$ cat src/rtl/fractal_sync_node.sv
// fractal_sync_node: two-child barrier aggregation node of the fractal sync tree
module fractal_sync_node #(
  parameter int LVL_WIDTH      = 3,
  parameter int NODE_LVL       = 1,
  parameter bit IS_ROOT        = 1'b0,
  parameter int TIMEOUT_CYCLES = 1024,
  parameter int CNT_W          = 16
) (
  input  logic                   clk_i,
  input  logic                   rst_i,
  input  logic [1:0]             ch_req_i,
  input  logic [2*LVL_WIDTH-1:0] ch_lvl_i,
  output logic [1:0]             ch_ack_o,
  output logic                   parent_req_o,
  output logic [LVL_WIDTH-1:0]   parent_lvl_o,
  input  logic                   parent_ack_i,
  output logic                   error_o,
  output logic                   timeout_o,
  output logic [CNT_W-1:0]       sync_cnt_o
);
  localparam int WW = $clog2(TIMEOUT_CYCLES + 1);
  typedef enum logic [1:0] {IDLE, EVAL, FWD, ACK} state_t;
  state_t state_q, state_d;
  logic [1:0] pending_q, pending_d, cap, drop;
  logic [LVL_WIDTH-1:0] lvl0_q, lvl0_d, lvl1_q, lvl1_d;
  logic ok_q, ok_d, error_q, error_d, timeout_q, timeout_d, loc, fwd;
  logic [WW-1:0] wait_q, wait_d;
  logic [CNT_W-1:0] cnt_q, cnt_d;
  // capture, protocol checks, pair classification and partner-wait timing
  always_comb begin
    cap = ch_req_i & ~pending_q & ~ch_ack_o;
    drop = pending_q & ~ch_req_i & {2{state_q != ACK}};
    loc = lvl0_q == lvl1_q && lvl0_q == LVL_WIDTH'(NODE_LVL);
    fwd = lvl0_q == lvl1_q && lvl0_q > LVL_WIDTH'(NODE_LVL) && !IS_ROOT;
    state_d = state_q;
    ok_d = ok_q;
    cnt_d = cnt_q;
    pending_d = pending_q | cap;
    lvl0_d = cap[0] ? ch_lvl_i[0 +: LVL_WIDTH] : lvl0_q;
    lvl1_d = cap[1] ? ch_lvl_i[LVL_WIDTH +: LVL_WIDTH] : lvl1_q;
    error_d = error_q | (|drop) | (parent_ack_i && state_q != FWD);
    wait_d = ^pending_q ? (wait_q == WW'(TIMEOUT_CYCLES) ? wait_q : wait_q + WW'(1)) : '0;
    timeout_d = timeout_q | (wait_d == WW'(TIMEOUT_CYCLES));
    case (state_q)
      IDLE: state_d = pending_q == 2'b11 ? EVAL : IDLE;
      EVAL: begin
        ok_d = loc | fwd;
        state_d = fwd ? FWD : ACK;
        error_d = error_d | !(loc | fwd);
      end
      FWD: state_d = parent_ack_i ? ACK : FWD;
      ACK: begin
        pending_d = '0;
        cnt_d = cnt_q + CNT_W'(ok_q);
        state_d = IDLE;
      end
      default: state_d = IDLE;
    endcase
  end
  // state registers with synchronous reset
  always_ff @(posedge clk_i) begin
    if (rst_i) begin
      state_q <= IDLE;
      pending_q <= '0;
      lvl0_q <= '0;
      lvl1_q <= '0;
      ok_q <= 1'b0;
      error_q <= 1'b0;
      timeout_q <= 1'b0;
      wait_q <= '0;
      cnt_q <= '0;
    end else begin
      state_q <= state_d;
      pending_q <= pending_d;
      lvl0_q <= lvl0_d;
      lvl1_q <= lvl1_d;
      ok_q <= ok_d;
      error_q <= error_d;
      timeout_q <= timeout_d;
      wait_q <= wait_d;
      cnt_q <= cnt_d;
    end
  end
  assign ch_ack_o = {2{state_q == ACK}};
  assign parent_req_o = state_q == FWD;
  assign parent_lvl_o = parent_req_o ? lvl0_q : '0;
  assign error_o = error_q;
  assign timeout_o = timeout_q;
  assign sync_cnt_o = cnt_q;
endmodule

$ cat config.mk
export PLATFORM = asap7
export DESIGN_NAME = fractal_sync_node
export DESIGN_NICKNAME = d
export VERILOG_FILES = /design/src/rtl/fractal_sync_node.sv
export SDC_FILE = /design/constraint.sdc
export NUM_CORES = 1
export LEC_CHECK = 0
export ABC_CLOCK_PERIOD_IN_PS = 250
export BUFFER_PORTS_ARGS = -buffer_cell BUFx2_ASAP7_75t_R
export CORE_MARGIN = 3
export CORE_UTILIZATION = 30
export CORNER = BC
export DETAILED_ROUTE_END_ITERATION = 16
export SYNTH_ARGS = -nofsm -noshare
export SYNTH_HDL_FRONTEND = slang
export SYNTH_SLANG_ARGS = --single-unit
export TNS_END_PERCENT = 5
$ cat constraint.sdc
# times in ps, capacitances in fF
create_clock -name clk_i -period 250 [get_ports clk_i]
set_clock_uncertainty 5 [all_clocks]
set_input_delay 25 -clock clk_i [delete_from_list [all_inputs] [get_ports clk_i]]
set_output_delay 25 -clock clk_i [all_outputs]
set_load 1 [all_outputs]
==> run metrics, run 1 <==
Setup Crit Path Kind=reg2reg; Congestion Overflow GR=0; drt pass-1 iters=2; core footprint=~87 um2; Mapped Cells=210; Bufs on Longest Clock Path=2; Worst EP arrival=243 ps; CTS root buf=BUFx2; Remaining DRCs=0; Yosys warning total=1; Tot Pwr=483 uW; Total GRT Usage=2.65%; Fin Hold WS=roughly 2.7 ps; period utilization=86.2%; FMAX=4.64 GHz; routed wire length=a little over 500 um; DR vias=between 1500 and 2000; IO Pins=35; WL per Instance=1.60 um; final hold violations=0; Routed Antenna Nets=0; Synth Flop Type=DFFHQNx1; RD Place Congestion=between 0.5 and 0.6; Hold Path Class=in2reg; Die ar.=240 um2; worst-margin pin slew=63.5 ps; CTS tree=done; Worst-path clk slew=between 20 and 30 ps; Max Cap Viol=0; required time worst endpoint=277 ps; most frequent cells in the layout=BUFx2, DFFHQNx1, INVx1; synthesized area=27.1 um2; FILL cells=437; ys async rst share=0%; maximum number of pins on one net before global-route repair=16; setup tns final=0 ps; ratio of cells with drive above 1 in the final layout=34.0%; Die H=15.5 um; Tmin final=216 ps; synth-to-layout area growth=20.4%; Slew HR=80.2%; Core Util, Final=37.6%; RSZ-0062 raised after global routing=no; distinct cell type count after synthesis=31; Worst-Skew Late Latency=40 ps; first-pass GRT wire length=832 um; footprint of the multi-input gates=about 14 um2; Final Net Count=between 200 and 300; Slew Viols, Final=0; Post-CTS Setup Bufs=0; initial core utilization=between 30 and 40%; commonest non-fill, non-tap cell in the layout=BUFx2; worst vdd ir=0.00363 V; worst-path cell chain=OR5x1 > OR4x2 > OR4x1 > OAI21x1 > AND3x2; H-tree levels=2; CP max stage delay=50 ps; DR vias/cell=5.56; sequential fraction of the synthesis area=43.1%; Setup-failing EPs final=0; Syn Area/Cell=0.129 um2; crit end category=flop; slowest CP cell=DFFHQNx1; Crit Path Max Fanout=8; Yosys reg bits=40; IO Port Bufs=34; power density cells=between 10000 and 15000 nW/um2; synthesized net count=221; # resized after CTS=0; Die Width=15.5 um; Ant. Diodes=0; Pleak=19.6 nW; Num CTS Buffers=5; Post-DP HPWL=roughly 410 um; storage element area=11.7 um2; DRT iter0 DRCs=40; num rows=34; status=complete, no violations; # clock sinks=40; vias in the first global route=1753; crit start category=flop
==> layout make-up <==
| type | count | area share (%) |
|---|---|---|
| multi-input cells | 131 | 41.4 |
| flip-flops and latches | 40 | 35.8 |
| repair buffers | 42 | 9.52 |
| well taps | 68 | 6.08 |
| inverters | 32 | 4.29 |
| clock buffers | 8 | 2.91 |
==> registers in the layout (all words and copies together), names as in the netlist <==
signal	cells
lvl1_q	3
wait_q	11
timeout_o	1
sync_cnt_o	16
state_q	2
pending_q	2
ok_q	1
lvl0_q	3
error_o	1
==> through the flow <==
| step | worst slack [ps] | std cells | area [um2] |
|---|---|---|---|
| 6_report | 34.5 | 321 | 32.6 |
| 5_1_grt | 26.3 | 321 | 32.6 |
| 4_1_cts | 34.1 | 319 | 32.5 |
| 3_5_place_dp | 32.4 | 308 | 31.3 |
| 3_3_place_gp | 34.3 | 308 | 31.3 |
| 2_1_floorplan | 24.3 | 210 | 27.1 |
==> power breakdown <==
part / internal (mW) / total (mW) / switching, mW / leakage, nW
Clock: 0.0907 / 0.173 / 0.0818 / 0.761
Sequential: 0.249 / 0.257 / 0.00854 / 6.55
Combinational: 0.0282 / 0.0535 / 0.0254 / 12.3
==> per-layer routing <==
layer | up-vias | track usage [%] | wire [um]
M7 | - | 0 | 0
M2 | 923 | 5.46 | 201
M4 | 24 | 2.01 | 64
M3 | 60 | 4.51 | 219
M6 | 0 | 0 | 0
M5 | 0 | 1.10 | 30
M1 | 779 | - | -
==> worst max-delay path: cells and delay by family, from the launching register on <==
family	cells	cell delay, ps
DFF	1	50
and+or+nand+nor	4	140
AOI/OAI and AO/OA	1	12
==> kinds of logic after synthesis <==
logic type	count (synthesis)	synth area share, %
simple gates	92	31.3
compound gates	28	12.0
xor+xnor	11	6.57
flops	40	43.1
buf+inv	39	7.05
==> what timing repair did <==
item | CTS | global route
hold endpoints to repair | 5 | 2
setup endpoints to repair | 0 | 0
hold buffers | 3 | 2
==> synthesized netlist by cell type (2+ instances only) <==
cell,n,area [um2]
DFFHQNx1,40,11.7
INVx1,32,1.40
AND3x1,21,1.84
NAND2x1,16,1.40
AND2x2,14,1.22
OR3x1,11,0.962
NOR2x1,10,0.875
OAI21x1,9,1.05
XNOR2x2,8,1.28
BUFx2,7,0.510
OR4x1,7,0.714
AO21x1,5,0.437
OA21x2,4,0.408
OR2x2,3,0.262
AND4x1,2,0.204
AND5x1,2,0.233
AOI21x1,2,0.233
OA211x2,2,0.233
OR5x1,2,0.233
XOR2x2,2,0.321
==> path summary, 6_finish.rpt <==
kind | endpoint | start | cells after the start | slack [ps]
worst max-delay path | sync_cnt_o[14] | ok_q | 5 | 34
worst min-delay path | lvl1_q[2] | ch_lvl_i[5] | 3 | 3
worst max register to register | sync_cnt_o[14] | ok_q | 5 | 34
worst min register to register | timeout_o | timeout_o | 2 | 40
Note: power is estimated with default switching activity, not from simulation.
==> run 2, diff against run 1 <==
--- a/config.mk
+++ b/config.mk
@@ -5,7 +5,7 @@
 export SDC_FILE = /design/constraint.sdc
 export NUM_CORES = 1
 export LEC_CHECK = 0
-export ABC_CLOCK_PERIOD_IN_PS = 250
+export ABC_CLOCK_PERIOD_IN_PS = 225
 export BUFFER_PORTS_ARGS = -buffer_cell BUFx2_ASAP7_75t_R
 export CORE_MARGIN = 3
 export CORE_UTILIZATION = 30
==> constraint.sdc (replaced) <==
# times in ps, capacitances in fF
create_clock -name clk_i -period 225 [get_ports clk_i]
set_clock_uncertainty 5 [all_clocks]
set_input_delay 22.5 -clock clk_i [delete_from_list [all_inputs] [get_ports clk_i]]
set_output_delay 22.5 -clock clk_i [all_outputs]
set_load 1 [all_outputs]
==> run 2 against run 1 <==
Compared with the run above: sequential share of layout area is 0.66 points lower; sequential cell count stayed put; combinational power is 24% higher; design area is 1.9% higher; count of clock-buffer cells in the layout is 1 lower; sequential power is 11% higher; clock power is 16% lower; die area stayed put; cell count is 3.4% higher; critical path type unchanged.
==> run metrics, run 2 (synthesis gave the netlist of run 1 again) <==
status=complete, no violations; worst-margin pin slew=50.3 ps (-13.2 ps); crit start category=flop; Worst setup startpoint=sync_cnt_o[1]; first-pass GRT wire length=814 um (-2.2%); worst vdd ir=0.00322 V (-11%); synth-to-layout area growth=22.7%; Core Util, Final=38.3% (+0.71 points); max reg flops=16 (unchanged); ratio of cells with drive above 1 in the final layout=36.7% (+2.8 points); RD Place Congestion=0.517 (-0.86%); Crit Path Max Fanout=8 (unchanged); CTS root buf=BUFx2; core footprint=86.8 um2 (unchanged); drt pass-1 iters=4 (+2); Bufs on Longest Clock Path=2 (unchanged); Pleak=20.3 nW (+3.8%); routed wire length=521 um (+1.4%); # clock sinks=40 (unchanged); Sw Ratio=26.3% (+2.3 points); hold_buf cts=10 (+7); length of routed M4 wiring=82 um (+28%); Worst-path clk slew=27 ps (about the same); Worst-Skew Late Latency=39 ps (about the same); most frequent cells in the layout=BUFx2, DFFHQNx1, INVx1; Fin Hold WS=3.35 ps (+0.646 ps); DR vias=1865 (+4.4%); Max Cap Viol=0 (unchanged); power density cells=14900 nW/um2 (+0.68%); DRT iter0 DRCs=28 (-30%); # resized after CTS=0 (unchanged); crit end category=flop; M3 Wirelength=231 um (+5.5%); r2r startpoint=sync_cnt_o[1]; final instance area=33.2 um2 (+1.9%); Die H=15.5 um (unchanged); Routed Antenna Nets=0 (unchanged); Congestion Overflow GR=0 (unchanged); CTS tree=done; pre-CTS WS=16.3 ps (-16.1 ps); wl on M2=196 um (-2.5%); Slew HR=84.3% (+4.1 points); final setup margin=17.6 ps (-16.9 ps); Num CTS Buffers=5 (unchanged); RSZ-0062 raised after global routing=no; Worst EP arrival=235 ps (-8 ps); Die Width=15.5 um (unchanged); final hold violations=0 (unchanged); DR vias/cell=5.62 (+0.96%); H-tree levels=2 (unchanged); maximum number of pins on one net before global-route repair=19 (+3); Post-CTS Setup Bufs=0 (unchanged); Critical R2R Capture=sync_cnt_o[14]; Final Net Count=274 (+4.2%); commonest non-fill, non-tap cell in the layout=BUFx2; Setup-failing EPs final=0 (unchanged); WL per Instance=1.57 um (-2.0%); combinational share of power=13.4% (+2.3 points); Slew Viols, Final=0 (unchanged); FF-to-FF setup slack=18 ps (-17 ps); net switching power=130 uW (+13%); Clock power frac=29.3% (-6.4 points); Reg2Reg Depth=5 (unchanged); required time worst endpoint=252 ps (-25 ps); Remaining DRCs=0 (unchanged); Post-DP Area=31.8 um2 (+1.7%); sequential cell fraction of total power=57.3% (+4.1 points); Post-Place Cells=314 (+1.9%); Max Used Layer=M5; Int Power=365 uW (-0.59%); Ant. Diodes=0 (unchanged); FMAX=4.82 GHz (+3.9%); CP endpoint=sync_cnt_o[14]; Die ar.=240 um2 (unchanged); fin cells=332 (+3.4%); setup tns final=0 ps (unchanged); initial core utilization=31.2% (unchanged); Total GRT Usage=2.57% (-0.075 points); Tmin final=207 ps (-8.08 ps); IO Port Bufs=34 (unchanged); Tot Pwr=496 uW (+2.6%); Post-DP HPWL=413 um (+0.73%); Hold Path Class=in2reg; num rows=34 (unchanged); IO Pins=35 (unchanged); Setup Crit Path Kind=reg2reg; vias in the first global route=1754 (+0.057%); period utilization=92.2% (+6.0 points)
run 2: cell count changes in the layout (fill, tap and decap cells not counted):
cell / delta
BUFx4f: +1
INVx3: +1
BUFx3: +6
BUFx12: -2
BUFx2: +5
run 2: power groups by stage:
| stage | clock network (mW) | logic [mW] | registers [mW] |
|---|---|---|---|
| 3_3_place_gp | 0 | 0.0631 | 0.295 |
| 2_1_floorplan | 0 | 0.0481 | 0.295 |
| 3_5_place_dp | 0 | 0.0631 | 0.295 |
| 6_report | 0.145 | 0.0666 | 0.284 |
| 5_1_grt | 0.156 | 0.0702 | 0.285 |
| 4_1_cts | 0.148 | 0.0670 | 0.284 |
run 2: worst min path at each step:
stage,from,end,slack (ps),depth (start not counted)
floorplan,ch_req_i[0],pending_q[0],23,1
CTS,parent_ack_i,state_q[0],3,3
finish,parent_ack_i,state_q[0],3,3
global route,parent_ack_i,state_q[0],1,3
detailed placement,rst_i,state_q[1],32,2
global placement,rst_i,state_q[1],32,2
run 2: final cells by class:
type                            count  area [um2]
Fill cell                         441        53.5
Multi-Input combinational cell    131        13.5
Sequential cell                    40        11.7
Timing Repair Buffer               53        3.99
Tap cell                           68        1.98
Inverter                           32        1.40
Clock buffer                        7       0.598
Clock inverter                      1      0.0729
run 2: critical path, cell delays in order, from the launching register on:
cell      delay (ps)
DFFHQNx1          45
OR5x1             35
OR4x2             42
OR4x1             40
OAI21x1           12
AND3x2            21
run 2: routing by layer:
layer	global-route usage [%]	up-vias
M7	0	-
M1	-	802
M6	0	0
M2	4.96	946
M3	4.72	99
M4	2.43	18
M5	0.539	0
==> run 3, diff against run 2 <==
--- a/config.mk
+++ b/config.mk
@@ -7,10 +7,13 @@
 export LEC_CHECK = 0
 export ABC_CLOCK_PERIOD_IN_PS = 225
 export BUFFER_PORTS_ARGS = -buffer_cell BUFx2_ASAP7_75t_R
+export CELL_PAD_IN_SITES_DETAIL_PLACEMENT = 0
+export CELL_PAD_IN_SITES_GLOBAL_PLACEMENT = 1
 export CORE_MARGIN = 3
 export CORE_UTILIZATION = 30
 export CORNER = BC
 export DETAILED_ROUTE_END_ITERATION = 16
+export PLACE_DENSITY_LB_ADDON = 0.1
 export SYNTH_ARGS = -nofsm -noshare
 export SYNTH_HDL_FRONTEND = slang
 export SYNTH_SLANG_ARGS = --single-unit
==> run 3 against run 2 <==
Compared with the run above: clock power is 9.7% higher; combinational power hardly changed; non-clock buffer count is 1 higher; count of clock-buffer cells in the layout stayed put; sequential cell count stayed put; first-iteration DRC count is 29% higher; via count is 2.0% lower; critical endpoint unchanged; highest routed layer unchanged.
==> run metrics, run 3 (synthesis gave the netlist of run 1 again) <==
CTS root buf=BUFx2; RSZ-0062 raised after global routing=no; status=complete, no violations; worst vdd ir=0.00378 V (+18%); DR vias/cell=5.49 (-2.3%); Worst-Skew Late Latency=39 ps (about the same); power density cells=15300 nW/um2 (+2.3%); Critical R2R Capture=sync_cnt_o[14]; Slew Viols, Final=0 (unchanged); period utilization=92.8% (+0.61 points); synth-to-layout area growth=23.2%; routed wire length=540 um (+3.6%); Crit Path Max Fanout=8 (unchanged); Worst setup startpoint=sync_cnt_o[1]; Pleak=20.6 nW (+1.3%); ratio of cells with drive above 1 in the final layout=37.0% (+0.24 points); Levels on crit path=5 (unchanged); crit start category=flop; drt pass-1 iters=4 (unchanged); Die ar.=240 um2 (unchanged); Max Cap Viol=0 (unchanged); Total GRT Usage=2.79% (+0.21 points); cell family with most CP delay=simple AND/OR/NAND/NOR gates; Remaining DRCs=0 (unchanged); most frequent cells in the layout=BUFx2, DFFHQNx1, INVx1; FF-to-FF setup slack=16 ps (about the same); setup tns final=0 ps (unchanged); commonest non-fill, non-tap cell in the layout=BUFx2; Slew HR=85.5% (+1.3 points); final hold violations=0 (unchanged); worst-path cell chain=OR5x1 > OR4x2 > OR4x1 > OAI21x1 > AND3x2; Num CTS Buffers=5 (unchanged); Ant. Diodes=0 (unchanged); initial core utilization=31.2% (unchanged); Bufs on Longest Clock Path=2 (unchanged); FILL cells=481 (+9.1%); Congestion Overflow GR=0 (unchanged); num rows=34 (unchanged); DRT iter0 DRCs=36 (+29%); Die H=15.5 um (unchanged); r2r startpoint=sync_cnt_o[1]; CTS tree=done; IO Pins=35 (unchanged); Buf/Inv on CP=0 (unchanged); Die Width=15.5 um (unchanged); IO Port Bufs=34 (unchanged); core footprint=86.8 um2 (unchanged); crit end category=flop; Routed Antenna Nets=0 (unchanged); WL per Instance=1.62 um (+3.3%); CP max stage delay=46 ps (about the same); # clock sinks=40 (unchanged); Hold Path Class=in2reg; first-pass GRT wire length=870 um (+6.9%); vias in the first global route=1802 (+2.7%); Worst EP arrival=236 ps (about the same); maximum number of pins on one net before global-route repair=22 (+3); Final Net Count=275 (+0.36%); Setup Crit Path Kind=reg2reg; FMAX=4.79 GHz (-0.65%); Fin Hold WS=4.06 ps (+0.703 ps); Post-DP HPWL=432 um (+4.7%); Reg2Reg Depth=5 (unchanged); RD Place Congestion=0.490 (-5.2%); slowest CP cell=DFFHQNx1; DR vias=1827 (-2.0%); H-tree levels=2 (unchanged); Setup-failing EPs final=0 (unchanged); Tmin final=209 ps (+1.36 ps); Post-CTS Setup Bufs=0 (unchanged); required time worst endpoint=252 ps (about the same); Worst-path clk slew=28 ps (about the same); CP endpoint=sync_cnt_o[14]; max reg flops=16 (unchanged); worst-margin pin slew=46.3 ps (-4.08 ps); Worst Hold Launch=parent_ack_i
## run 3: cell count changes in the layout (fill, tap and decap cells not counted)
cell,change
BUFx12,+1
BUFx2,+1
BUFx3,+1
BUFx4f,-2
## run 3: repair_timing
action                                  4_1_cts  5_1_grt
gates resized for setup                       0        0
endpoints found under the setup margin        0        0
hold buffers                                 10        0
hold endpoints to repair                     10        0
## run 3: layer usage
metal	GRT usage (%)	wire, um
M2	5.44	212
M3	5.41	259
M4	1.80	45
M5	0.948	22
M6	0	0
M7	0	0
## run 3: layout make-up
class | count | area (um2) | area share (%)
timing repair buffer | 54 | 4.08 | 12.2
multi-input combinational | 131 | 13.5 | 40.5
sequential | 40 | 11.7 | 34.9
clock buffer | 7 | 0.671 | 2.01
clock inverter | 1 | 0.0729 | 0.218
inverter | 32 | 1.40 | 4.19
tap | 68 | 1.98 | 5.94
## run 3: through the flow
stage	power, mW	worst slack [ps]	instance area [um2]	utilization (%)	instances
floorplan	0.343	2.91	27.1	-	210
global placement	0.358	17.7	31.9	36.8	315
detailed placement	0.358	15.1	31.9	36.8	315
CTS	0.517	15.3	33.4	38.5	333
global route	0.527	9.73	33.4	38.5	333
finish	0.509	16.2	33.4	38.5	333
## run 3: worst reg2reg max path: cells and delay by family, from the launching register on
kind	cells	stage delay, ps
AOI/OAI and AO/OA	1	12
and+or+nand+nor	4	139
DFF	1	46
## run 3: worst min path at each step
stage,endpoint,slack (ps),cells after the start
5_1_grt,state_q[0],2,3
3_3_place_gp,state_q[1],32,2
2_1_floorplan,pending_q[0],23,1
4_1_cts,state_q[0],2,3
6_report,state_q[0],4,3
3_5_place_dp,state_q[1],33,2
## run 3: power breakdown
group	internal (mW)	total, mW	switching, mW	leakage [nW]
sequential	0.276	0.284	0.00752	6.55
clock	0.0684	0.159	0.0909	0.538
combinational	0.0351	0.0664	0.0312	13.5
